## config.mk

```make
export PLATFORM = ihp-sg13g2
export DESIGN_NAME = framebuffer_scanout
export DESIGN_NICKNAME = d
export VERILOG_FILES = /design/src/rtl/vga_timing_pkg.sv /design/src/rtl/vga_timing_gen.sv /design/src/rtl/framebuffer_scanout.sv
export SDC_FILE = /design/constraint.sdc
export NUM_CORES = 1
export LEC_CHECK = 0
export ABC_CLOCK_PERIOD_IN_PS = 4490
export BUFFER_PORTS_ARGS = -buffer_cell sg13g2_buf_2
export CORE_UTILIZATION = 25
export DETAILED_ROUTE_END_ITERATION = 10
export PLACE_DENSITY_LB_ADDON = 0.25
export REMOVE_ABC_BUFFERS = 1
export SYNTH_ARGS = -nofsm -noshare
export SYNTH_HDL_FRONTEND = slang
export SYNTH_SLANG_ARGS = --single-unit
export TNS_END_PERCENT = 100
```

## constraint.sdc

```tcl
create_clock -name clk -period 4.49 [get_ports clk]
set_clock_uncertainty 0.1 [all_clocks]
set_input_delay 0.898 -clock clk [delete_from_list [all_inputs] [get_ports clk]]
set_output_delay 0.898 -clock clk [all_outputs]
set_load 0.02 [all_outputs]
```

## src/rtl/vga_timing_pkg.sv

```systemverilog
// Raster timing defaults and shared types for the framebuffer scanout path.
// Modules take their geometry as parameters that default to these values.
package vga_timing_pkg;

    localparam int D_WIDTH_DEF     = 8;
    localparam int A_WIDTH_DEF     = 15;
    localparam int FB_W_DEF        = 160;
    localparam int SCALE_SHIFT_DEF = 2;
    localparam int CLK_DIV_DEF     = 2;

    localparam int H_ACT_DEF  = 640;
    localparam int H_FP_DEF   = 16;
    localparam int H_SYNC_DEF = 96;
    localparam int H_BP_DEF   = 48;
    localparam int V_ACT_DEF  = 480;
    localparam int V_FP_DEF   = 10;
    localparam int V_SYNC_DEF = 2;
    localparam int V_BP_DEF   = 33;

    // Raster position as seen outside the timing generator; counters are
    // narrower internally and zero-extended into these fields.
    localparam int POS_W = 16;

    typedef struct packed {
        logic [POS_W-1:0] h;
        logic [POS_W-1:0] v;
    } raster_pos_t;

    function automatic int total(input int act, input int fp, input int sync, input int bp);
        return act + fp + sync + bp;
    endfunction

endpackage

```

## src/rtl/vga_timing_gen.sv

```systemverilog
// Pixel-rate divider and h/v raster counters with their combinational decodes
// (active window, syncs) plus a registered frame_start pulse.
module vga_timing_gen
    import vga_timing_pkg::*;
#(
    parameter int CLK_DIV  = CLK_DIV_DEF,
    parameter int H_ACT    = H_ACT_DEF,
    parameter int H_FP     = H_FP_DEF,
    parameter int H_SYNC   = H_SYNC_DEF,
    parameter int H_BP     = H_BP_DEF,
    parameter int V_ACT    = V_ACT_DEF,
    parameter int V_FP     = V_FP_DEF,
    parameter int V_SYNC   = V_SYNC_DEF,
    parameter int V_BP     = V_BP_DEF,
    parameter bit SYNC_POL = 1'b0
) (
    input  logic        clk,
    input  logic        rst_n,
    output raster_pos_t pos,
    output logic        pix_en,
    output logic        active,
    output logic        hsync,
    output logic        vsync,
    output logic        frame_start
);

    localparam int H_TOTAL = total(H_ACT, H_FP, H_SYNC, H_BP);
    localparam int V_TOTAL = total(V_ACT, V_FP, V_SYNC, V_BP);
    localparam int H_W     = $clog2(H_TOTAL);
    localparam int V_W     = $clog2(V_TOTAL);
    localparam int DIV_W   = (CLK_DIV > 1) ? $clog2(CLK_DIV) : 1;

    localparam logic [DIV_W-1:0] DIV_LAST = DIV_W'(CLK_DIV - 1);
    localparam logic [H_W-1:0]   H_LAST   = H_W'(H_TOTAL - 1);
    localparam logic [H_W-1:0]   H_ACT_C  = H_W'(H_ACT);
    localparam logic [H_W-1:0]   HS_START = H_W'(H_ACT + H_FP);
    localparam logic [H_W-1:0]   HS_END   = H_W'(H_ACT + H_FP + H_SYNC);
    localparam logic [V_W-1:0]   V_LAST   = V_W'(V_TOTAL - 1);
    localparam logic [V_W-1:0]   V_ACT_C  = V_W'(V_ACT);
    localparam logic [V_W-1:0]   VS_START = V_W'(V_ACT + V_FP);
    localparam logic [V_W-1:0]   VS_END   = V_W'(V_ACT + V_FP + V_SYNC);

    logic [DIV_W-1:0] div;
    logic [H_W-1:0]   h;
    logic [V_W-1:0]   v;
    logic             line_end;
    logic             frame_end;

    assign pix_en    = (div == DIV_LAST);
    assign line_end  = (h == H_LAST);
    assign frame_end = line_end && (v == V_LAST);

    always_ff @(posedge clk) begin
        if (!rst_n) begin
            div         <= '0;
            h           <= '0;
            v           <= '0;
            frame_start <= 1'b0;
        end else begin
            frame_start <= 1'b0;
            div         <= pix_en ? '0 : div + 1'b1;
            if (pix_en) begin
                if (line_end) begin
                    h <= '0;
                    if (frame_end) begin
                        v           <= '0;
                        frame_start <= 1'b1;
                    end else begin
                        v <= v + 1'b1;
                    end
                end else begin
                    h <= h + 1'b1;
                end
            end
        end
    end

    assign pos.h  = POS_W'(h);
    assign pos.v  = POS_W'(v);
    assign active = (h < H_ACT_C) && (v < V_ACT_C);
    assign hsync  = ((h >= HS_START) && (h < HS_END)) ? SYNC_POL : ~SYNC_POL;
    assign vsync  = ((v >= VS_START) && (v < VS_END)) ? SYNC_POL : ~SYNC_POL;

endmodule

```

## src/rtl/framebuffer_scanout.sv

```systemverilog
// Framebuffer read side: drives SRAM read addresses along the raster and
// realigns the 1-clk registered read data with the syncs on the output.
module framebuffer_scanout
    import vga_timing_pkg::*;
#(
    parameter int D_WIDTH     = D_WIDTH_DEF,
    parameter int A_WIDTH     = A_WIDTH_DEF,
    parameter int FB_W        = FB_W_DEF,
    parameter int SCALE_SHIFT = SCALE_SHIFT_DEF,
    parameter int CLK_DIV     = CLK_DIV_DEF,
    parameter int H_ACT       = H_ACT_DEF,
    parameter int H_FP        = H_FP_DEF,
    parameter int H_SYNC      = H_SYNC_DEF,
    parameter int H_BP        = H_BP_DEF,
    parameter int V_ACT       = V_ACT_DEF,
    parameter int V_FP        = V_FP_DEF,
    parameter int V_SYNC      = V_SYNC_DEF,
    parameter int V_BP        = V_BP_DEF,
    parameter bit SYNC_POL    = 1'b0
) (
    input  logic               clk,
    input  logic               rst_n,
    output logic [A_WIDTH-1:0] read_addr,
    input  logic [D_WIDTH-1:0] read_data,
    output logic [D_WIDTH-1:0] pixel,
    output logic               hsync,
    output logic               vsync,
    output logic               frame_start,
    output logic               in_vblank
);

    localparam int H_TOTAL = total(H_ACT, H_FP, H_SYNC, H_BP);
    localparam int V_TOTAL = total(V_ACT, V_FP, V_SYNC, V_BP);

    localparam logic [POS_W-1:0]       H_LAST   = POS_W'(H_TOTAL - 1);
    localparam logic [POS_W-1:0]       V_LAST   = POS_W'(V_TOTAL - 1);
    localparam logic [POS_W-1:0]       V_ACT_P  = POS_W'(V_ACT);
    localparam logic [A_WIDTH-1:0]     ROW_STEP = A_WIDTH'(FB_W);
    localparam logic [SCALE_SHIFT-1:0] SUB_LAST = '1;

    raster_pos_t pos;
    logic        pix_en;
    logic        active;
    logic        hsync_raw;
    logic        vsync_raw;
    logic        line_end;
    logic        frame_end;

    vga_timing_gen #(
        .CLK_DIV (CLK_DIV),
        .H_ACT   (H_ACT),
        .H_FP    (H_FP),
        .H_SYNC  (H_SYNC),
        .H_BP    (H_BP),
        .V_ACT   (V_ACT),
        .V_FP    (V_FP),
        .V_SYNC  (V_SYNC),
        .V_BP    (V_BP),
        .SYNC_POL(SYNC_POL)
    ) u_timing (
        .clk        (clk),
        .rst_n      (rst_n),
        .pos        (pos),
        .pix_en     (pix_en),
        .active     (active),
        .hsync      (hsync_raw),
        .vsync      (vsync_raw),
        .frame_start(frame_start)
    );

    assign line_end  = (pos.h == H_LAST);
    assign frame_end = line_end && (pos.v == V_LAST);

    // Address walk without a multiplier: each source row repeats for
    // 2**SCALE_SHIFT lines from row_base, and each word for 2**SCALE_SHIFT pixels.
    logic [A_WIDTH-1:0] addr;
    logic [A_WIDTH-1:0] row_base;

    always_ff @(posedge clk) begin
        if (!rst_n) begin
            addr     <= '0;
            row_base <= '0;
        end else if (pix_en) begin
            if (frame_end) begin
                addr     <= '0;
                row_base <= '0;
            end else if (line_end) begin
                if (pos.v[SCALE_SHIFT-1:0] == SUB_LAST) begin
                    row_base <= row_base + ROW_STEP;
                    addr     <= row_base + ROW_STEP;
                end else begin
                    addr <= row_base;
                end
            end else if (active && (pos.h[SCALE_SHIFT-1:0] == SUB_LAST)) begin
                addr <= addr + 1'b1;
            end
        end
    end

    assign read_addr = addr;

    // Stage 1 runs beside the SRAM's own output register; stage 2 loads on
    // the delayed pixel strobe so data and syncs leave together.
    logic active_d;
    logic hsync_d;
    logic vsync_d;
    logic pix_en_d;

    always_ff @(posedge clk) begin
        if (!rst_n) begin
            active_d  <= 1'b0;
            hsync_d   <= ~SYNC_POL;
            vsync_d   <= ~SYNC_POL;
            pix_en_d  <= 1'b0;
            pixel     <= '0;
            hsync     <= ~SYNC_POL;
            vsync     <= ~SYNC_POL;
            in_vblank <= 1'b0;
        end else begin
            active_d  <= active;
            hsync_d   <= hsync_raw;
            vsync_d   <= vsync_raw;
            pix_en_d  <= pix_en;
            in_vblank <= (pos.v >= V_ACT_P);
            if (pix_en_d) begin
                pixel <= active_d ? read_data : '0;
                hsync <= hsync_d;
                vsync <= vsync_d;
            end
        end
    end

endmodule

```

## ihp-sg13g2_excerpts/config.mk

```make
# Some lines of ihp-sg13g2/config.mk
# The design's config.mk overrides what is set with ?=.
export DONT_USE_CELLS += \
sg13g2_lgcp_1 \
sg13g2_sighold \
sg13g2_slgcp_1 \
sg13g2_dfrbp_2
export CORE_MARGIN ?= 17.5
export PLACE_DENSITY ?= 0.65
export MIN_ROUTING_LAYER    ?= Metal2
export MAX_ROUTING_LAYER    ?= Metal5
```

## ihp-sg13g2_excerpts/tech.lef

```lef
# Some lines of ihp-sg13g2/lef/sg13g2_tech.lef
LAYER Metal1
  TYPE ROUTING ;
  DIRECTION HORIZONTAL ;
  PITCH 0.42 ;
  WIDTH 0.16 ;
END Metal1
LAYER Metal2
  TYPE ROUTING ;
  DIRECTION VERTICAL ;
  PITCH 0.48 ;
  WIDTH 0.20 ;
END Metal2
LAYER Metal3
  TYPE ROUTING ;
  DIRECTION HORIZONTAL ;
  PITCH 0.42 ;
  WIDTH 0.20 ;
END Metal3
LAYER Metal4
  TYPE ROUTING ;
  DIRECTION VERTICAL ;
  PITCH 0.48 ;
  WIDTH 0.20 ;
END Metal4
LAYER Metal5
  TYPE ROUTING ;
  DIRECTION HORIZONTAL ;
  PITCH 0.42 ;
  WIDTH 0.20 ;
END Metal5
# Some lines of ihp-sg13g2/lef/sg13g2_stdcell.lef
SITE CoreSite
  CLASS CORE ;
  SIZE 0.48 BY 3.78 ;
END CoreSite
```

## ihp-sg13g2_excerpts/setRC.tcl

```tcl
# Some lines of ihp-sg13g2/setRC.tcl
# kohm/um and pF/um, for estimates until the routed wires are extracted.
set_layer_rc -layer Metal2 -resistance 2.53519E-03 -capacitance 1.69121E-04
set_layer_rc -layer Metal3 -resistance 1.54329E-03 -capacitance 1.82832E-04
set_layer_rc -layer Metal4 -resistance 6.31424E-04 -capacitance 1.66454E-04
set_layer_rc -layer Metal5 -resistance 6.84051E-04 -capacitance 8.57431E-05
set_wire_rc -signal -resistance 2.07259E-03 -capacitance 1.73072E-04
set_wire_rc -clock -resistance 2.48603E-03 -capacitance 1.44812E-04
```

## ihp-sg13g2_excerpts/cells.lib

```liberty
/* Excerpt of the cell library that the flow read, with its values unchanged. Cells: for some kinds
   of gate, the type with the most total area after synthesis of the first run. Some cells of the
   worst setup path after layout of the first run are included. Delay tables are given for some arcs
   of that path. The other tables are samples, cut to their first index points. Other cells,
   attributes and tables are omitted. */
/* ihp-sg13g2/lib/sg13g2_stdcell_typ_1p20V_25C.lib */
library (sg13g2_stdcell_typ_1p20V_25C) {
  delay_model : table_lookup;
  capacitive_load_unit (1,pf);
  leakage_power_unit : "1pW";
  time_unit : "1ns";
  voltage_unit : "1V";
  nom_temperature : 25;
  nom_voltage : 1.2;
  operating_conditions (sg13g2_stdcell_typ_1p20V_25C) {
    process : 1;
    temperature : 25;
    voltage : 1.2;
  }
  power_lut_template (POWER_7x7ds1) {
    variable_1 : input_transition_time;
    variable_2 : total_output_net_capacitance;
  }
  lu_table_template (TIMING_DELAY_7x7ds1) {
    variable_1 : input_net_transition;
    variable_2 : total_output_net_capacitance;
  }
  power_lut_template (passive_POWER_7x1ds1) {
    variable_1 : input_transition_time;
  }
  cell (sg13g2_buf_2) {
    area : 9.072;
    pin (X) {
      direction : "output";
      function : "A";
      timing () {
        related_pin : "A";
        timing_sense : positive_unate;
        timing_type : combinational;
        cell_fall (TIMING_DELAY_7x7ds1) {
          index_1 ("0.0186, 0.0966, 0.174, 0.3294, 0.6408, 1.263, 2.5074");
          index_2 ("0.001, 0.0468, 0.078, 0.1296, 0.216, 0.36, 0.6");
          values ( \
            "0.0610477, 0.122568, 0.157706, 0.215185, 0.311077, 0.470558, 0.736255", \
            "0.0973287, 0.160149, 0.195372, 0.252816, 0.348678, 0.508213, 0.773823", \
            "0.121182, 0.185907, 0.221283, 0.278717, 0.374545, 0.533945, 0.799671", \
            "0.154834, 0.224317, 0.259635, 0.317004, 0.4127, 0.572011, 0.837483", \
            "0.200369, 0.278554, 0.314848, 0.371552, 0.466412, 0.625818, 0.890958", \
            "0.25536, 0.348347, 0.386094, 0.442896, 0.537948, 0.696205, 0.961124", \
            "0.323575, 0.436744, 0.478766, 0.539276, 0.635419, 0.794093, 1.05872" \
          );
        }
      }
    }
    pin (A) {
      direction : "input";
      capacitance : 0.00261926;
      rise_capacitance : 0.002663;
      fall_capacitance : 0.00257552;
    }
  }
  cell (sg13g2_dfrbpq_1) {
    area : 48.9888;
    cell_leakage_power : 510.516;
    pin (Q) {
      direction : "output";
      function : "IQ";
    }
    pin (CLK) {
      direction : "input";
      capacitance : 0.00276968;
      rise_capacitance : 0.00296935;
      fall_capacitance : 0.00253673;
      internal_power () {
        rise_power (passive_POWER_7x1ds1) {
          index_1 ("0.0186, 0.0966");
          values ( \
            "0.0110468, 0.0106605" \
          );
        }
      }
    }
    pin (D) {
      direction : "input";
      capacitance : 0.00141962;
      rise_capacitance : 0.00140953;
      fall_capacitance : 0.00142972;
    }
    pin (RESET_B) {
      direction : "input";
      capacitance : 0.00508666;
      rise_capacitance : 0.00509659;
      fall_capacitance : 0.00507838;
    }
    ff (IQ,IQN) {
      clear : "RESET_B'";
      clocked_on : "CLK";
      next_state : "D";
    }
  }
  cell (sg13g2_inv_1) {
    area : 5.4432;
    pin (Y) {
      direction : "output";
      function : "!(A)";
      timing () {
        related_pin : "A";
        timing_sense : negative_unate;
        timing_type : combinational;
        cell_rise (TIMING_DELAY_7x7ds1) {
          index_1 ("0.0186, 0.0966, 0.174, 0.3294, 0.6408, 1.263, 2.5074");
          index_2 ("0.001, 0.0234, 0.039, 0.0648, 0.108, 0.18, 0.3");
          values ( \
            "0.0205647, 0.0848969, 0.128137, 0.199515, 0.318905, 0.518173, 0.849492", \
            "0.0398334, 0.127379, 0.172342, 0.243951, 0.363448, 0.563548, 0.894211", \
            "0.0494593, 0.16103, 0.211237, 0.285953, 0.405855, 0.604919, 0.93662", \
            "0.06145, 0.213087, 0.276414, 0.363301, 0.491278, 0.693125, 1.02497", \
            "0.0755205, 0.288689, 0.374069, 0.487653, 0.64212, 0.86334, 1.20383", \
            "0.0904964, 0.386189, 0.508826, 0.663145, 0.869187, 1.1435, 1.52963", \
            "0.103076, 0.507299, 0.680755, 0.904929, 1.19043, 1.56201, 2.05537" \
          );
        }
      }
    }
    pin (A) {
      direction : "input";
      capacitance : 0.00286745;
      rise_capacitance : 0.0029192;
      fall_capacitance : 0.00281571;
    }
  }
  cell (sg13g2_nand2_1) {
    area : 7.2576;
    cell_leakage_power : 81.2456;
    pin (Y) {
      direction : "output";
      function : "!(A*B)";
    }
    pin (A) {
      direction : "input";
      capacitance : 0.00288593;
      rise_capacitance : 0.00292764;
      fall_capacitance : 0.00284422;
    }
    pin (B) {
      direction : "input";
      capacitance : 0.00297812;
      rise_capacitance : 0.00309603;
      fall_capacitance : 0.0028602;
    }
  }
  cell (sg13g2_nor2_1) {
    area : 7.2576;
    cell_leakage_power : 82.9235;
    pin (Y) {
      direction : "output";
      function : "!(A+B)";
      timing () {
        related_pin : "A";
        timing_sense : negative_unate;
        timing_type : combinational;
        cell_fall (TIMING_DELAY_7x7ds1) {
          index_1 ("0.0186, 0.0966, 0.174, 0.3294, 0.6408, 1.263, 2.5074");
          index_2 ("0.001, 0.0234, 0.039, 0.0648, 0.108, 0.18, 0.3");
          values ( \
            "0.025147, 0.0766595, 0.111257, 0.168277, 0.263659, 0.422567, 0.687349", \
            "0.0514367, 0.123247, 0.160424, 0.218452, 0.313842, 0.472716, 0.7375", \
            "0.0665129, 0.158645, 0.202051, 0.265063, 0.362905, 0.521918, 0.786488", \
            "0.0866908, 0.21205, 0.267323, 0.343777, 0.45335, 0.618683, 0.883989", \
            "0.113926, 0.290583, 0.365769, 0.466, 0.602317, 0.793894, 1.07699", \
            "0.148626, 0.400171, 0.507214, 0.64446, 0.829718, 1.07396, 1.41199", \
            "0.191444, 0.541828, 0.697173, 0.897456, 1.15292, 1.49153, 1.93182" \
          );
        }
      }
      internal_power () {
        related_pin : "B";
        rise_power (POWER_7x7ds1) {
          index_1 ("0.0186, 0.0966, 0.174");
          index_2 ("0.001, 0.0234, 0.039");
          values ( \
            "0.00214703, 0.00254861, 0.00255102", \
            "0.00206685, 0.00230515, 0.00233929", \
            "0.00221496, 0.00228389, 0.00230219" \
          );
        }
      }
    }
    pin (A) {
      direction : "input";
      capacitance : 0.00304068;
      rise_capacitance : 0.00301218;
      fall_capacitance : 0.00306918;
    }
    pin (B) {
      direction : "input";
      capacitance : 0.00291906;
      rise_capacitance : 0.00299277;
      fall_capacitance : 0.00284534;
    }
  }
  cell (sg13g2_o21ai_1) {
    area : 9.072;
    cell_leakage_power : 126.64;
    pin (Y) {
      direction : "output";
      function : "!((A1+A2)*B1)";
    }
    pin (A1) {
      direction : "input";
      capacitance : 0.00337155;
      rise_capacitance : 0.00346418;
      fall_capacitance : 0.00327892;
    }
    pin (A2) {
      direction : "input";
      capacitance : 0.0033406;
      rise_capacitance : 0.00352754;
      fall_capacitance : 0.00315366;
    }
    pin (B1) {
      direction : "input";
      capacitance : 0.00320963;
      rise_capacitance : 0.00329962;
      fall_capacitance : 0.00311964;
    }
  }
  cell (sg13g2_xnor2_1) {
    area : 14.5152;
    cell_leakage_power : 194.767;
    pin (Y) {
      direction : "output";
      function : "!(A^B)";
    }
    pin (A) {
      direction : "input";
      capacitance : 0.00562179;
      rise_capacitance : 0.00565498;
      fall_capacitance : 0.0055886;
    }
    pin (B) {
      direction : "input";
      capacitance : 0.00508831;
      rise_capacitance : 0.00510961;
      fall_capacitance : 0.00506701;
    }
  }
}
```

# --- Yosys cells after proc, flatten, opt, wreduce, memory -nomap -nowiden ---
# Cells that the tools add are included.
classes:
  n_shift: 0
  n_eq_ne: 4
  n_mux: 12
  n_addsub: 5
  reduce_logical: 12
  mul: 0
  bitwise: 1
  div: 0
  order_cmp: 7
op_table:
  columns: ["operator", "count"]
  rows:
  - ["two-way mux 15 bit", 6]
  - ["adder 10 x 1 -> 10 bit, second input constant", 2]
  - ["== test 10 bit, second input constant", 2]
  - ["greater-or-equal comparator 10 x 9 -> 1 bit, second input constant", 2]
  - ["< comparator 10 bit, second input constant", 2]
  - ["< comparator 10 x 9 -> 1 bit, second input constant", 2]
  - ["two-way mux 10 bit", 2]
  - ["adder 15 x 1 -> 15 bit, second input constant", 1]
  - ["adder 15 x 8 -> 15 bit, second input constant", 1]
  - ["greater-or-equal comparator 10 bit, second input constant", 1]
  - ["two-way mux 8 bit", 1]
  - ["AND reduction 2 bit", 3]
  - ["logical AND 1 bit", 5]
  - ["== test 2 bit, second input constant", 2]
  - ["two-way mux 1 bit", 3]
  - ["AND reduction 3 bit", 1]
  - ["nonzero test 3 bit", 1]
  - ["nonzero test 2 bit", 1]
  - ["OR reduction 2 bit", 1]
  - ["adder 1 bit, second input constant", 1]
  - ["NOT 1 bit", 1]
word_totals:
  latchBits: 0
  wordCells: 55
  ram_bits: 0
  memories: 0
  rom_bits: 0
  regBits: 67

# --- Longest topological paths before layout ---
# Gate-level depths: netlist of the first run.
logic_depth:
  ltp_word: 6
  mapped_depth: 8

# --- By module ---
# Synthesis of the first run repeated with hierarchy kept, for this count alone.
unflattened:
  hier_cells: 409
  hier_area_um2: 6261.2
by_module_without_submodules:
  columns: ["module", "n_inst", "area_per_inst_um2", "seq_area_each_um2", "cells_per_inst"]
  rows:
  - ["framebuffer_scanout", 1, 4096.6, 1959.6, 269]
  - ["vga_timing_gen", 1, 2164.6, 1077.8, 140]

# --- Worst setup path before layout of the first run ---
# Ideal clock, no wire load.
synth_path:
  path_kind: "input-to-reg"
  from: "input rst_n"
  to: "register row_base[13]"
  t_required_ns: 4.262
  n_path_buf: 1
  path_stages: 5
  setup_time_ns: 0.128
  slack_ns: 2.797
  arrival_ns: 1.465
  path_cell_list: "inv_1 > nor3_2 > buf_8 > nand2_2 > o21ai_1"
synth_rtl:
  columns: ["item", "line", "source"]
  rows:
  - ["start: declaration", "framebuffer_scanout.sv:22", "input logic rst_n,"]
  - ["end signal: assignment", "framebuffer_scanout.sv:89", "row_base <= row_base + ROW_STEP;"]
  - ["end: declaration", "framebuffer_scanout.sv:77", "logic [A_WIDTH-1:0] row_base;"]

# --- Worst setup path after layout of the first run ---
layout_path:
  from: "input rst_n"
  to: "register u_timing.h[3]"
layout_rtl:
  columns: ["item", "line", "source"]
  rows:
  - ["end signal: assignment", "vga_timing_gen.sv:72", "h <= h + 1'b1;"]
  - ["end: declaration", "vga_timing_gen.sv:44", "logic [H_W-1:0] h;"]
# No word-level cell between the ends.

# --- The excerpt's cells in the synthesized netlist of the first run ---
synth_cell_usage:
  columns: ["cell_type", "count", "area_um2"]
  rows:
  - ["dfrbpq_1", 62, 3037.3]
  - ["nor2_1", 49, 355.6]
  - ["o21ai_1", 26, 235.9]
  - ["xnor2_1", 16, 232.2]
  - ["nand2_1", 31, 225.0]
  - ["inv_1", 16, 87.1]
  - ["types not in the excerpt (26)", 164, 1779.3]
  - ["total", 364, 5952.4]

# --- Slew, load and delay along the final worst setup path of the first run ---
# With extracted wires. A load is pins plus wire; the timer also models wire resistance, so a delay can differ from the table's value at that load.
layout_launch:
  path_kind: "input-to-reg"
  input_arrival_ns: 0.8980
layout_path_arcs:
  columns: ["cell_type", "pins", "edges", "input_wire_delay_ns", "input_transition_ns", "fanout", "load_cap_pF", "cell_delay_ns", "out_arrival_ns"]
  rows:
  - ["buf_2", "A to X", "fall to fall", 0.0001, 0.0001, 7, 0.0390, 0.1021, 1.0001]
  - ["inv_1", "A to Y", "fall to rise", 0.0020, 0.0719, 2, 0.0092, 0.0632, 1.0653]
  - ["buf_1", "A to X", "rise to rise", 0.0000, 0.0532, 8, 0.0385, 0.1720, 1.2373]
  - ["buf_1", "A to X", "rise to rise", 0.0001, 0.1621, 8, 0.0338, 0.1962, 1.4336]
  - ["buf_1", "A to X", "rise to rise", 0.0002, 0.1436, 8, 0.0349, 0.1941, 1.6279]
  - ["buf_1", "A to X", "rise to rise", 0.0008, 0.1482, 8, 0.0354, 0.1969, 1.8256]
  - ["nor2_1", "A to Y", "rise to fall", 0.0006, 0.1502, 1, 0.0032, 0.0703, 1.8965]
layout_path_end:
  arrival_ns: 1.8966
  t_required_ns: 4.5602
  slack_ns: 2.6636

==> PnR_summary.wiki, run 1 <==
{| class="wikitable"
! Metric !! Value
|-
| Overall track demand over capacity in global routing || 0.0429
|-
| Cell area after layout || approximately 0.0075 mm^2
|-
| Tap cell instance count || 0
|-
| Worst slew margin relative to its limit || 0.819
|-
| Effective utilization at floorplan || 0.256
|-
| Last weighted congestion value of the routability-driven placer || approximately 0.44
|-
| I/O Buffers || 36
|-
| Max-cap check violation count || 0
|-
| Multi-input logic area || about 0.0027 mm^2
|-
| Post-CTS Setup Inserts || 0
|-
| Number of placed cells counting well taps || approximately 460
|-
| Total congestion overflow after global routing || 0
|-
| Post-route insts no fill || roughly 480
|-
| RSZ-0062 raised after global routing || false
|-
| Insertion delay to the later sink of the worst-skew pair || 0.29 ns
|-
| Highest net fanout along the worst path || 8
|-
| Flip-flop and latch count after synthesis || 62
|-
| Failing checks || max-fanout violations
|-
| Req. time, crit path || between 4 and 5 ns
|-
| Setup crit end kind || flip-flop
|-
| Area of the die || around 0.036 mm^2
|-
| Ant. Diodes || 0
|-
| Number of clock sinks || 62
|-
| Type of the setup path with the least slack || input port to flip-flop
|-
| Length of the first detailed-routing pass in iterations || 4
|-
| H-tree lvl count || 4
|-
| Switching portion of total power || 0.147
|-
| Hold violation total from the final report || 0
|-
| Std-Cell Rows || 40
|-
| Number of top-level design ports || 37
|-
| CP arrival || around 1.9 ns
|-
| Count of unresolved DRC violations after routing || 0
|-
| Synth warn || 1
|-
| Sequential fraction of the synthesis area || 0.510
|-
| Post-cts sizing count || 0
|-
| Routed Metal4 length || ~280 um
|-
| Largest net degree at the start of global routing || 17
|-
| Fraction of synthesized area in multiplexers || 0.00305
|-
| Worst min-delay path class || flip-flop to flip-flop
|-
| Synth area leaders || dfrbpq_1 (51%), nor2_1 (6.0%), o21ai_1 (4.0%)
|-
| Count of routing violations after the opening detailed-route iteration || a little under 200
|-
| Total internal power || ~1.3 mW
|-
| Main combinational cell family by area after synthesis || simple AND/OR/NAND/NOR gates
|-
| Setup crit start kind || input port
|-
| Area growth syn-to-layout || 25.4%
|-
| Number of buffers inserted by hold repair at cts || 0
|-
| Share of total power in the clock network || 0.482
|-
| Final Net Count || 491
|-
| Post-synthesis share of cell area spent on and, or, nand and nor gates || 0.270
|-
| Combinational cell fraction of total power || 0.020
|-
| Final max-slew violation count || 0
|-
| Core footprint || 0.0232 mm^2
|-
| NetSw || around 220 uW
|-
| Filler instances || between 1500 and 2000
|-
| Routed wl Metal3 || approximately 5100 um
|-
| Detailed placement HPWL || 8350 um
|-
| Post-DR wirelength/cell || ~23 um
|-
| Number of vias per cell || just under 6
|-
| Number of setup violations in the final report || 0
|-
| Worst Max-Slew Pin Slew || 0.454 ns
|-
| Clock tree from TritonCTS || built
|-
| Max VDD drop || approximately 1.5 mV
|-
| Number of distinct standard cells referenced by the synthesized netlist || 32
|-
| Crit path time final || around 1.8 ns
|-
| Pins over their fanout limit || 1
|-
| Final Total Pwr || 1.52 mW
|-
| Post-route ant nets || 0
|-
| Worst-case register-to-register setup slack || 2.67 ns
|-
| Via count || 2808
|-
| Reg area || 0.00304 mm^2
|-
| PD cells || around 200 mW/mm^2
|-
| Portion of total power attributed to sequential cells || 0.498
|-
| Cell Area, Placed || between 0.006 and 0.007 mm^2
|-
| Wirelength, routed || 11000 um
|-
| Share of the synthesized area in compound gates (AO/OA/AOI/OAI) || 0.110
|-
| Length of routed wiring on Metal2 || ~5600 um
|-
| Number of global-route vias before repair || 2797
|-
| Max Root-Sink Buffers || 2
|-
| Post-Syn Instances || ~360
|-
| Die extent in y || approximately 190 um
|-
| Leakage power summed over all cells || between 1000 and 1500 nW
|-
| Cell chosen for the clock root || buf_8
|-
| Cell area after technology mapping || 0.00595 mm^2
|-
| Post-route setup TNS || 0 ns
|-
| Status || finished with violations
|-
| Mean instance size in the synthesized netlist || about 16 um^2
|-
| Area leader, netlist || dfrbpq_1
|-
| Top-area cell type share of the netlist area || 0.510
|-
| Post-synthesis share of cell area spent on xor and xnor gates || 0.0683
|-
| Overall die width || about 190 um
|-
| First-pass GRT wire length || between 15000 and 20000 um
|-
| Fraction of final layout cells sized beyond drive strength 1 || 0.123
|-
| Number of buffers inserted during clock tree synthesis || 17
|-
| CTS clk-pin slew, worst paths || 0.03 ns
|-
| Achievable clock frequency || 0.548 GHz
|-
| Period utilisation layout || 0.407
|-
| Number of antenna violations at the first check in global routing || 0
|-
| Worst hold slack || roughly 0.19 ns
|}
[critical path, stage by stage]
cell	delay [ns]
buf_2	0.10
inv_1	0.06
buf_1	0.17
buf_1	0.20
buf_1	0.19
buf_1	0.20
nor2_1	0.07
[through the flow]
step                worst slack [ns]   util
global placement                2.38  0.289
finish                          2.66  0.321
detailed placement              2.32  0.289
CTS                             2.62  0.321
global route                    2.48  0.321
floorplan                       2.46      -
[power by group through the flow]
stage	sequential (mW)	clock [mW]	combinational (mW)
after floorplan	0.763	0	0.0163
after CTS	0.756	0.748	0.0306
final	0.756	0.732	0.0307
after global routing	0.756	0.772	0.0350
after detailed placement	0.762	0	0.0305
after global placement	0.762	0	0.0300
[logic make-up (layout without fill, tap and decap cells)]
logic type / Yosys count / after routing
AOI/OAI and AO/OA: 67 / 67
and+or+nand+nor: 174 / 174
DFF: 62 / 62
other: 1 / 62
muxes: 1 / 1
xor gates and xnor gates: 28 / 28
buffers and inverters: 31 / 87
[worst paths after layout]
check                              from                    endpoint  depth (start not counted)
max                               rst_n  u_timing.h[3]$_SDFFE_PN0P_                          7
min               pixel[6]$_SDFFE_PN0P_       pixel[6]$_SDFFE_PN0P_                          2
max reg2reg  u_timing.h[4]$_SDFFE_PN0P_   row_base[11]$_SDFFE_PN0P_                          7
min reg2reg       pixel[6]$_SDFFE_PN0P_       pixel[6]$_SDFFE_PN0P_                          2
[cells in the final DEF, fill, tap and decap left out, types with 3 or more instances in the layout]
cell type / synthesis / layout
dfrbpq_1: 62 / 62
tiehi: 1 / 62
nor2_1: 49 / 49
buf_2: 0 / 36
nand2_1: 31 / 31
o21ai_1: 26 / 26
a21oi_1: 21 / 21
inv_1: 16 / 18
nand3_1: 17 / 17
a22oi_1: 16 / 16
xnor2_1: 16 / 16
buf_16: 0 / 16
buf_1: 13 / 16
nand4_1: 15 / 15
xor2_1: 12 / 12
and2_1: 9 / 9
nor3_1: 9 / 9
nor4_1: 9 / 9
nand3b_1: 8 / 8
and4_1: 8 / 8
nor2b_1: 5 / 5
and3_1: 3 / 3
[per-layer routing]
metal   GRT usage  share of wire
Metal3     0.0707           0.46
Metal4          0          0.026
Metal5          0              0
Metal2      0.104           0.51
[final cells by class]
type                    count  area share
inverters                  16      0.0117
multi-input cells         270       0.360
clock buffers              17       0.100
clock inverters             2     0.00146
flip-flops and latches     62       0.407
tie cells                  62      0.0603
repair buffers             52      0.0593
[Yosys cell counts]
cell and n:
nor3_1 9, nor4_1 9, buf_1 13, dfrbpq_1 62
nor2_1 49, o21ai_1 26, buf_4 1, buf_8 1
nand2_2 2, inv_1 16, and2_1 9, nor2_2 1
nor2b_1 5, xor2_1 12, and3_1 3, a21oi_1 21
or4_1 2, nor3_2 1, nand2_1 31, nor4_2 2
tiehi 1, xnor2_1 16, and4_1 8, nand3b_1 8
mux2_1 1, nand3_1 17, nand2b_1 2, or2_1 1
nand4_1 15, a221oi_1 2, a22oi_1 16, a21o_1 2
[registers in the layout, indices dropped and copies added (netlist names)]
name / flops
pixel: 8
pix_en_d: 1
hsync_d: 1
u_timing.v: 10
hsync: 1
vsync: 1
active_d: 1
read_addr: 15
vsync_d: 1
u_timing.pix_en: 1
u_timing.h: 10
u_timing.frame_start: 1
row_base: 10
in_vblank: 1
Note: power is estimated with default switching activity, not from simulation.
==> run 2: changes to the inputs <==
- ABC_CLOCK_PERIOD_IN_PS: 4490 -> 1800
- clock period: 4.49 -> 1.8 ns (I/O delays scaled with it)
==> run 2 against run 1 <==
Routed wire length grew 1.7%. Non-clock buffer count increased by 11. Worst hold slack got worse by 0.030 ns. Die area unchanged. Core utilization rose by 0.42 points. Critical path depth unchanged. Cell area up 1.3%. Critical path type is now flip-flop to flip-flop. Combinational power rose to 2.6 times the previous value. The run still ends with max-fanout violations unresolved.
==> PnR_summary.wiki, run 2 (synthesized netlist as in run 1, its figures left out) <==
{| class="wikitable"
! Metric !! Value
|-
| Status || finished with violations
|-
| Failing checks || max-fanout violations
|-
| Total internal power || 3.23 mW
|-
| Req. time, crit path || between 1.5 and 2 ns
|-
| Ant. Diodes || 0
|-
| Worst slew margin relative to its limit || 0.860
|-
| Worst min-delay path class || input port to flip-flop
|-
| Tap cell instance count || 0
|-
| Achievable clock frequency || 0.619 GHz
|-
| Die extent in y || 189 um
|-
| Number of antenna violations at the first check in global routing || 0
|-
| Std-Cell Rows || 40
|-
| Setup crit start kind || flip-flop
|-
| Worst R2R End || read_addr[14]$_SDFFE_PN0P_
|-
| Max VDD drop || roughly 5.4 mV
|-
| Highest net fanout along the worst path || 8
|-
| First-pass GRT wire length || ~18000 um
|-
| CP arrival || between 1.5 and 2 ns
|-
| Pins over their fanout limit || 1
|-
| Worst Max-Slew Pin Slew || 0.351 ns
|-
| Fraction of final layout cells sized beyond drive strength 1 || 0.124
|-
| Insertion delay to the later sink of the worst-skew pair || 0.29 ns
|-
| Number of buffers inserted during clock tree synthesis || 17
|-
| Final max-slew violation count || 0
|-
| Type of the setup path with the least slack || flip-flop to flip-flop
|-
| Share of total power in the clock network || 0.483
|-
| Effective utilization at floorplan || 0.256
|-
| Post-cts sizing count || 0
|-
| Count of unresolved DRC violations after routing || 0
|-
| Post-DR wirelength/cell || 22.7 um
|-
| Number of cells traversed by the worst hold path || 3
|-
| Area growth syn-to-layout || 27.1%
|-
| Via count || about 2800
|-
| Hold violation total from the final report || 0
|-
| NetSw || 566 uW
|-
| Wirelength, routed || ~11000 um
|-
| Area of the die || 0.0358 mm^2
|-
| Max-cap check violation count || 0
|-
| Post-route setup TNS || 0 ns
|-
| Source of the worst register-to-register timing path || u_timing.h[4]$_SDFFE_PN0P_
|-
| Most used cells in the layout excluding fill and tap cells || dfrbpq_1 (62), tiehi (62), nor2_1 (49), buf_2 (37), nand2_1 (31)
|-
| Overall track demand over capacity in global routing || 0.0449
|-
| Routed Metal4 length || approximately 110 um
|-
| Length of the first detailed-routing pass in iterations || 4
|-
| Post-route insts no fill || between 400 and 500
|-
| Length of routed wiring on Metal2 || about 5900 um
|-
| Setup crit end kind || flip-flop
|-
| Cell chosen for the clock root || buf_8
|-
| Number of vias per cell || between 5 and 6
|-
| Worst-case register-to-register setup slack || approximately 0.19 ns
|-
| Post-route ant nets || 0
|-
| H-tree lvl count || 4
|-
| Number of global-route vias before repair || 2913
|-
| Period utilisation layout || 0.897
|-
| Number of buffers inserted by hold repair at cts || 0
|-
| Detailed placement HPWL || a little under 9000 um
|-
| Crit path time final || around 1.6 ns
|-
| Count of routing violations after the opening detailed-route iteration || about 110
|-
| CTS clk-pin slew, worst paths || ~0.03 ns
|-
| Capture endpoint of the worst hold path || pixel[2]$_SDFFE_PN0P_
|-
| RSZ-0062 raised after global routing || false
|-
| Max Root-Sink Buffers || 2
|-
| Number of setup violations in the final report || 0
|-
| Total congestion overflow after global routing || 0
|-
| Post-CTS Setup Inserts || 0
|-
| Number of placed cells counting well taps || between 400 and 500
|-
| Final Net Count || 502
|-
| Largest net degree at the start of global routing || 17
|-
| Core footprint || ~0.023 mm^2
|-
| Number of flip-flops in the largest register || 15
|-
| Clock tree from TritonCTS || built
|-
| Overall die width || around 190 um
|-
| Routed wl Metal3 || 5140 um
|-
| Depth of the most critical reg-to-reg path || 7
|-
| Switching portion of total power || 0.149
|-
| Number of clock sinks || 62
|-
| Number of top-level design ports || 37
|-
| Combinational cell fraction of total power || 0.021
|-
| PD cells || 502 mW/mm^2
|-
| I/O Buffers || 36
|-
| Leakage power summed over all cells || a little over 1000 nW
|-
| Portion of total power attributed to sequential cells || 0.497
|-
| Last weighted congestion value of the routability-driven placer || 0.440
|-
| Final Util || 0.326
|-
| Worst hold path startpoint || read_data[2]
|}
## run 2: critical path, stage by stage, from the launching register on
cell and delay [ns]:
dfrbpq_1 0.21, nand4_1 0.23, or4_1 0.25, buf_1 0.16, buf_2 0.15, nand2_1 0.13
and4_1 0.20, nor4_1 0.05
## run 2: worst max path at each step
stage	from	end	slack [ns]
finish	u_timing.h[4]$_SDFFE_PN0P_	read_addr[14]$_SDFFE_PN0P_	0.19
detailed placement	u_timing.h[4]$_SDFFE_PN0P_	read_addr[14]$_SDFFE_PN0P_	0.20
global route	u_timing.h[5]$_SDFFE_PN0P_	read_addr[14]$_SDFFE_PN0P_	0.04
CTS	u_timing.h[4]$_SDFFE_PN0P_	read_addr[14]$_SDFFE_PN0P_	0.17
global placement	u_timing.h[7]$_SDFFE_PN0P_	read_addr[14]$_SDFFE_PN0P_	0.24
floorplan	u_timing.h[4]$_SDFFE_PN0P_	row_base[7]$_SDFFE_PN0P_	0.14
## run 2: power by group through the flow
stage / combinational (mW) / sequential [mW] / clock, mW
finish: 0.0791 / 1.89 / 1.83
global route: 0.0912 / 1.89 / 1.93
CTS: 0.0789 / 1.89 / 1.86
detailed placement: 0.0786 / 1.90 / 0
global placement: 0.0787 / 1.90 / 0
floorplan: 0.0405 / 1.90 / 0
## run 2: area by class of cell
cell class              count  area (um^2)
clock buffers              17          749
multi-input cells         270         2690
clock inverters             2         10.9
repair buffers             63          541
fillers                  1537        15700
tie cells                  62          450
flip-flops and latches     62         3040
inverters                  16         87.1
## run 2: metal layers
metal   global-route usage  part of all wire
Metal2               0.111              0.53
Metal4                   0            0.0096
Metal5                   0                 0
Metal3              0.0728              0.46
## run 2: through the flow
step,power [mW],worst slack (ns),hold WS (ns),cell area [um^2]
detailed placement,1.98,0.196,0.198,6800
global route,3.90,0.0367,0.144,7560
floorplan,1.94,0.143,0.179,6260
finish,3.80,0.185,0.160,7560
CTS,3.83,0.166,0.133,7560
global placement,1.98,0.236,0.189,6800
==> run 3: changes to the inputs <==
- GPL_ROUTABILITY_DRIVEN: default -> 0
- PLACE_DENSITY_LB_ADDON: 0.25 -> default
==> run 3 against run 2 <==
The flow still finishes with violations (max-fanout violations). Largest power group unchanged. Total power about the same. Sequential cell count unchanged. Combinational power decreased by 2%. Clock-buffer cell count unchanged. Clock power about the same. Maximum frequency increased by 1.2%. Cell count decreased by 1.0%. Sequential share of layout area increased by 0.29 points. First-iteration DRC count increased by 69%. Worst hold slack improved by 0.0018 ns.
==> PnR_summary.wiki, run 3 (synthesized netlist as in run 1, its figures left out) <==
{| class="wikitable"
! Metric !! Value
|-
| Fraction of final layout cells sized beyond drive strength 1 || 0.121
|-
| Worst R2R End || read_addr[14]$_SDFFE_PN0P_
|-
| Post-route ant nets || 0
|-
| Highest net fanout along the worst path || 8
|-
| Filler instances || between 1500 and 2000
|-
| Leakage power summed over all cells || approximately 1000 nW
|-
| Post-route setup TNS || 0 ns
|-
| I/O Buffers || 36
|-
| Number of global-route vias before repair || a little under 3000
|-
| Die extent in y || around 190 um
|-
| Count of routing violations after the opening detailed-route iteration || around 180
|-
| Length of the first detailed-routing pass in iterations || 4
|-
| Final Total Pwr || approximately 3.8 mW
|-
| Max VDD drop || around 13 mV
|-
| Worst hold slack || 0.161 ns
|-
| Overall die width || around 190 um
|-
| Status || finished with violations
|-
| Pins over their fanout limit || 1
|-
| Period utilisation layout || 0.887
|-
| Number of buffers inserted during clock tree synthesis || 17
|-
| Area of the die || around 0.036 mm^2
|-
| Final Net Count || about 500
|-
| Worst min-delay path class || input port to flip-flop
|-
| Worst slew margin relative to its limit || 0.843
|-
| Number of cells traversed by the worst hold path || 3
|-
| Max-cap check violation count || 0
|-
| Post-CTS Setup Inserts || 0
|-
| Std-Cell Rows || 40
|-
| RSZ-0062 raised after global routing || false
|-
| H-tree lvl count || 4
|-
| Area growth syn-to-layout || 26.2%
|-
| Source of the worst register-to-register timing path || u_timing.h[4]$_SDFFE_PN0P_
|-
| Number of vias per cell || about 5.9
|-
| Cell chosen for the clock root || buf_8
|-
| Worst setup path endpoint || read_addr[14]$_SDFFE_PN0P_
|-
| Cell area after layout || between 0.007 and 0.008 mm^2
|-
| Number of flip-flops in the largest register || 15
|-
| Cell Area, Placed || between 0.006 and 0.007 mm^2
|-
| Depth of the most critical reg-to-reg path || 6
|-
| Type of the setup path with the least slack || flip-flop to flip-flop
|-
| Req. time, crit path || between 1.5 and 2 ns
|-
| Ant. Diodes || 0
|-
| Achievable clock frequency || roughly 0.63 GHz
|-
| Final worst-path setup slack || about 0.20 ns
|-
| Tap cell instance count || 0
|-
| Clock tree from TritonCTS || built
|-
| Reg area || roughly 0.003 mm^2
|-
| Via count || 2868
|-
| Number of clock sinks || 62
|-
| CP arrival || 1.66 ns
|-
| Total congestion overflow after global routing || 0
|-
| Largest net degree at the start of global routing || 17
|-
| Number of antenna violations at the first check in global routing || 0
|-
| Post-cts sizing count || 0
|-
| Failing checks || max-fanout violations
|-
| Wirelength, routed || around 11000 um
|-
| Number of buffers inserted by hold repair at cts || 0
|-
| Number of top-level design ports || 37
|-
| Crit path launch || u_timing.h[4]$_SDFFE_PN0P_
|-
| First-pass GRT wire length || about 18000 um
|-
| Setup crit start kind || flip-flop
|-
| Max Root-Sink Buffers || 2
|-
| Insertion delay to the later sink of the worst-skew pair || just under 0.3 ns
|-
| Most used cells in the layout excluding fill and tap cells || dfrbpq_1 (62), tiehi (62), nor2_1 (49), buf_2 (36), nand2_1 (31)
|-
| Crit path time final || 1.60 ns
|-
| Multi-input logic area || 0.00269 mm^2
|-
| Effective utilization at floorplan || 0.256
|-
| CTS clk-pin slew, worst paths || roughly 0.030 ns
|-
| PD cells || 505 mW/mm^2
|-
| Detailed placement HPWL || 8600 um
|-
| Hold violation total from the final report || 0
|-
| Final max-slew violation count || 0
|-
| Post-DR wirelength/cell || 22.9 um
|-
| Setup crit end kind || flip-flop
|-
| Worst Max-Slew Pin Slew || a little under 0.4 ns
|-
| Overall track demand over capacity in global routing || 0.0438
|-
| Core footprint || roughly 0.023 mm^2
|-
| Post-placement worst setup slack || 0.231 ns
|-
| Count of unresolved DRC violations after routing || 0
|-
| Number of setup violations in the final report || 0
|-
| Worst-case register-to-register setup slack || slightly above 0.2 ns
|}
run 3: cell types whose count changed in the layout (fill, tap and decap cells not counted):
cell and delta:
buf_8 -1, buf_2 -1, buf_1 -3
run 3: worst min path at each step:
stage | slack [ns] | endpoint | from
after floorplan | 0.18 | hsync_d$_SDFF_PN1_ | u_timing.h[9]$_SDFFE_PN0P_
after global placement | 0.18 | pixel[6]$_SDFFE_PN0P_ | pixel[6]$_SDFFE_PN0P_
after detailed placement | 0.20 | pixel[6]$_SDFFE_PN0P_ | pixel[6]$_SDFFE_PN0P_
after CTS | 0.14 | pixel[5]$_SDFFE_PN0P_ | read_data[5]
after global routing | 0.13 | pixel[6]$_SDFFE_PN0P_ | read_data[6]
final | 0.16 | pixel[6]$_SDFFE_PN0P_ | read_data[6]
run 3: per-stage QoR:
| step | util | std cells |
|---|---|---|
| global placement | 0.291 | 468 |
| floorplan | - | 410 |
| finish | 0.323 | 487 |
| global route | 0.323 | 487 |
| CTS | 0.323 | 487 |
| detailed placement | 0.291 | 468 |
run 3: area by class of cell:
type                            instances  area share
Timing Repair Buffer                   58      0.0647
Inverter                               16      0.0116
Multi-Input combinational cell        270       0.358
Sequential cell                        62       0.404
Clock buffer                           17      0.0998
Tie cell                               62      0.0599
Clock inverter                          2     0.00145
run 3: metal layers:
| metal | part of all wire | vias up | routed length [um] | global-route usage |
|---|---|---|---|---|
| Metal1 | - | 1514 | - | - |
| Metal2 | 0.54 | 1293 | 5990 | 0.114 |
| Metal3 | 0.43 | 61 | 4840 | 0.0664 |
| Metal4 | 0.029 | 0 | 328 | 0.000125 |
| Metal5 | 0 | - | 0 | 0 |
run 3: worst max-delay path, stage by stage, from the launching register on:
cell and delay (ns):
dfrbpq_1 0.21, nand4_1 0.30, or4_1 0.28, buf_1 0.17, nand2_1 0.16, and4_1 0.20, nor4_1 0.05
run 3: power breakdown:
group          internal (mW)  switching (mW)  total [mW]
registers               1.88         0.00962        1.89
logic                 0.0235          0.0537      0.0772
clock network           1.33           0.500        1.83
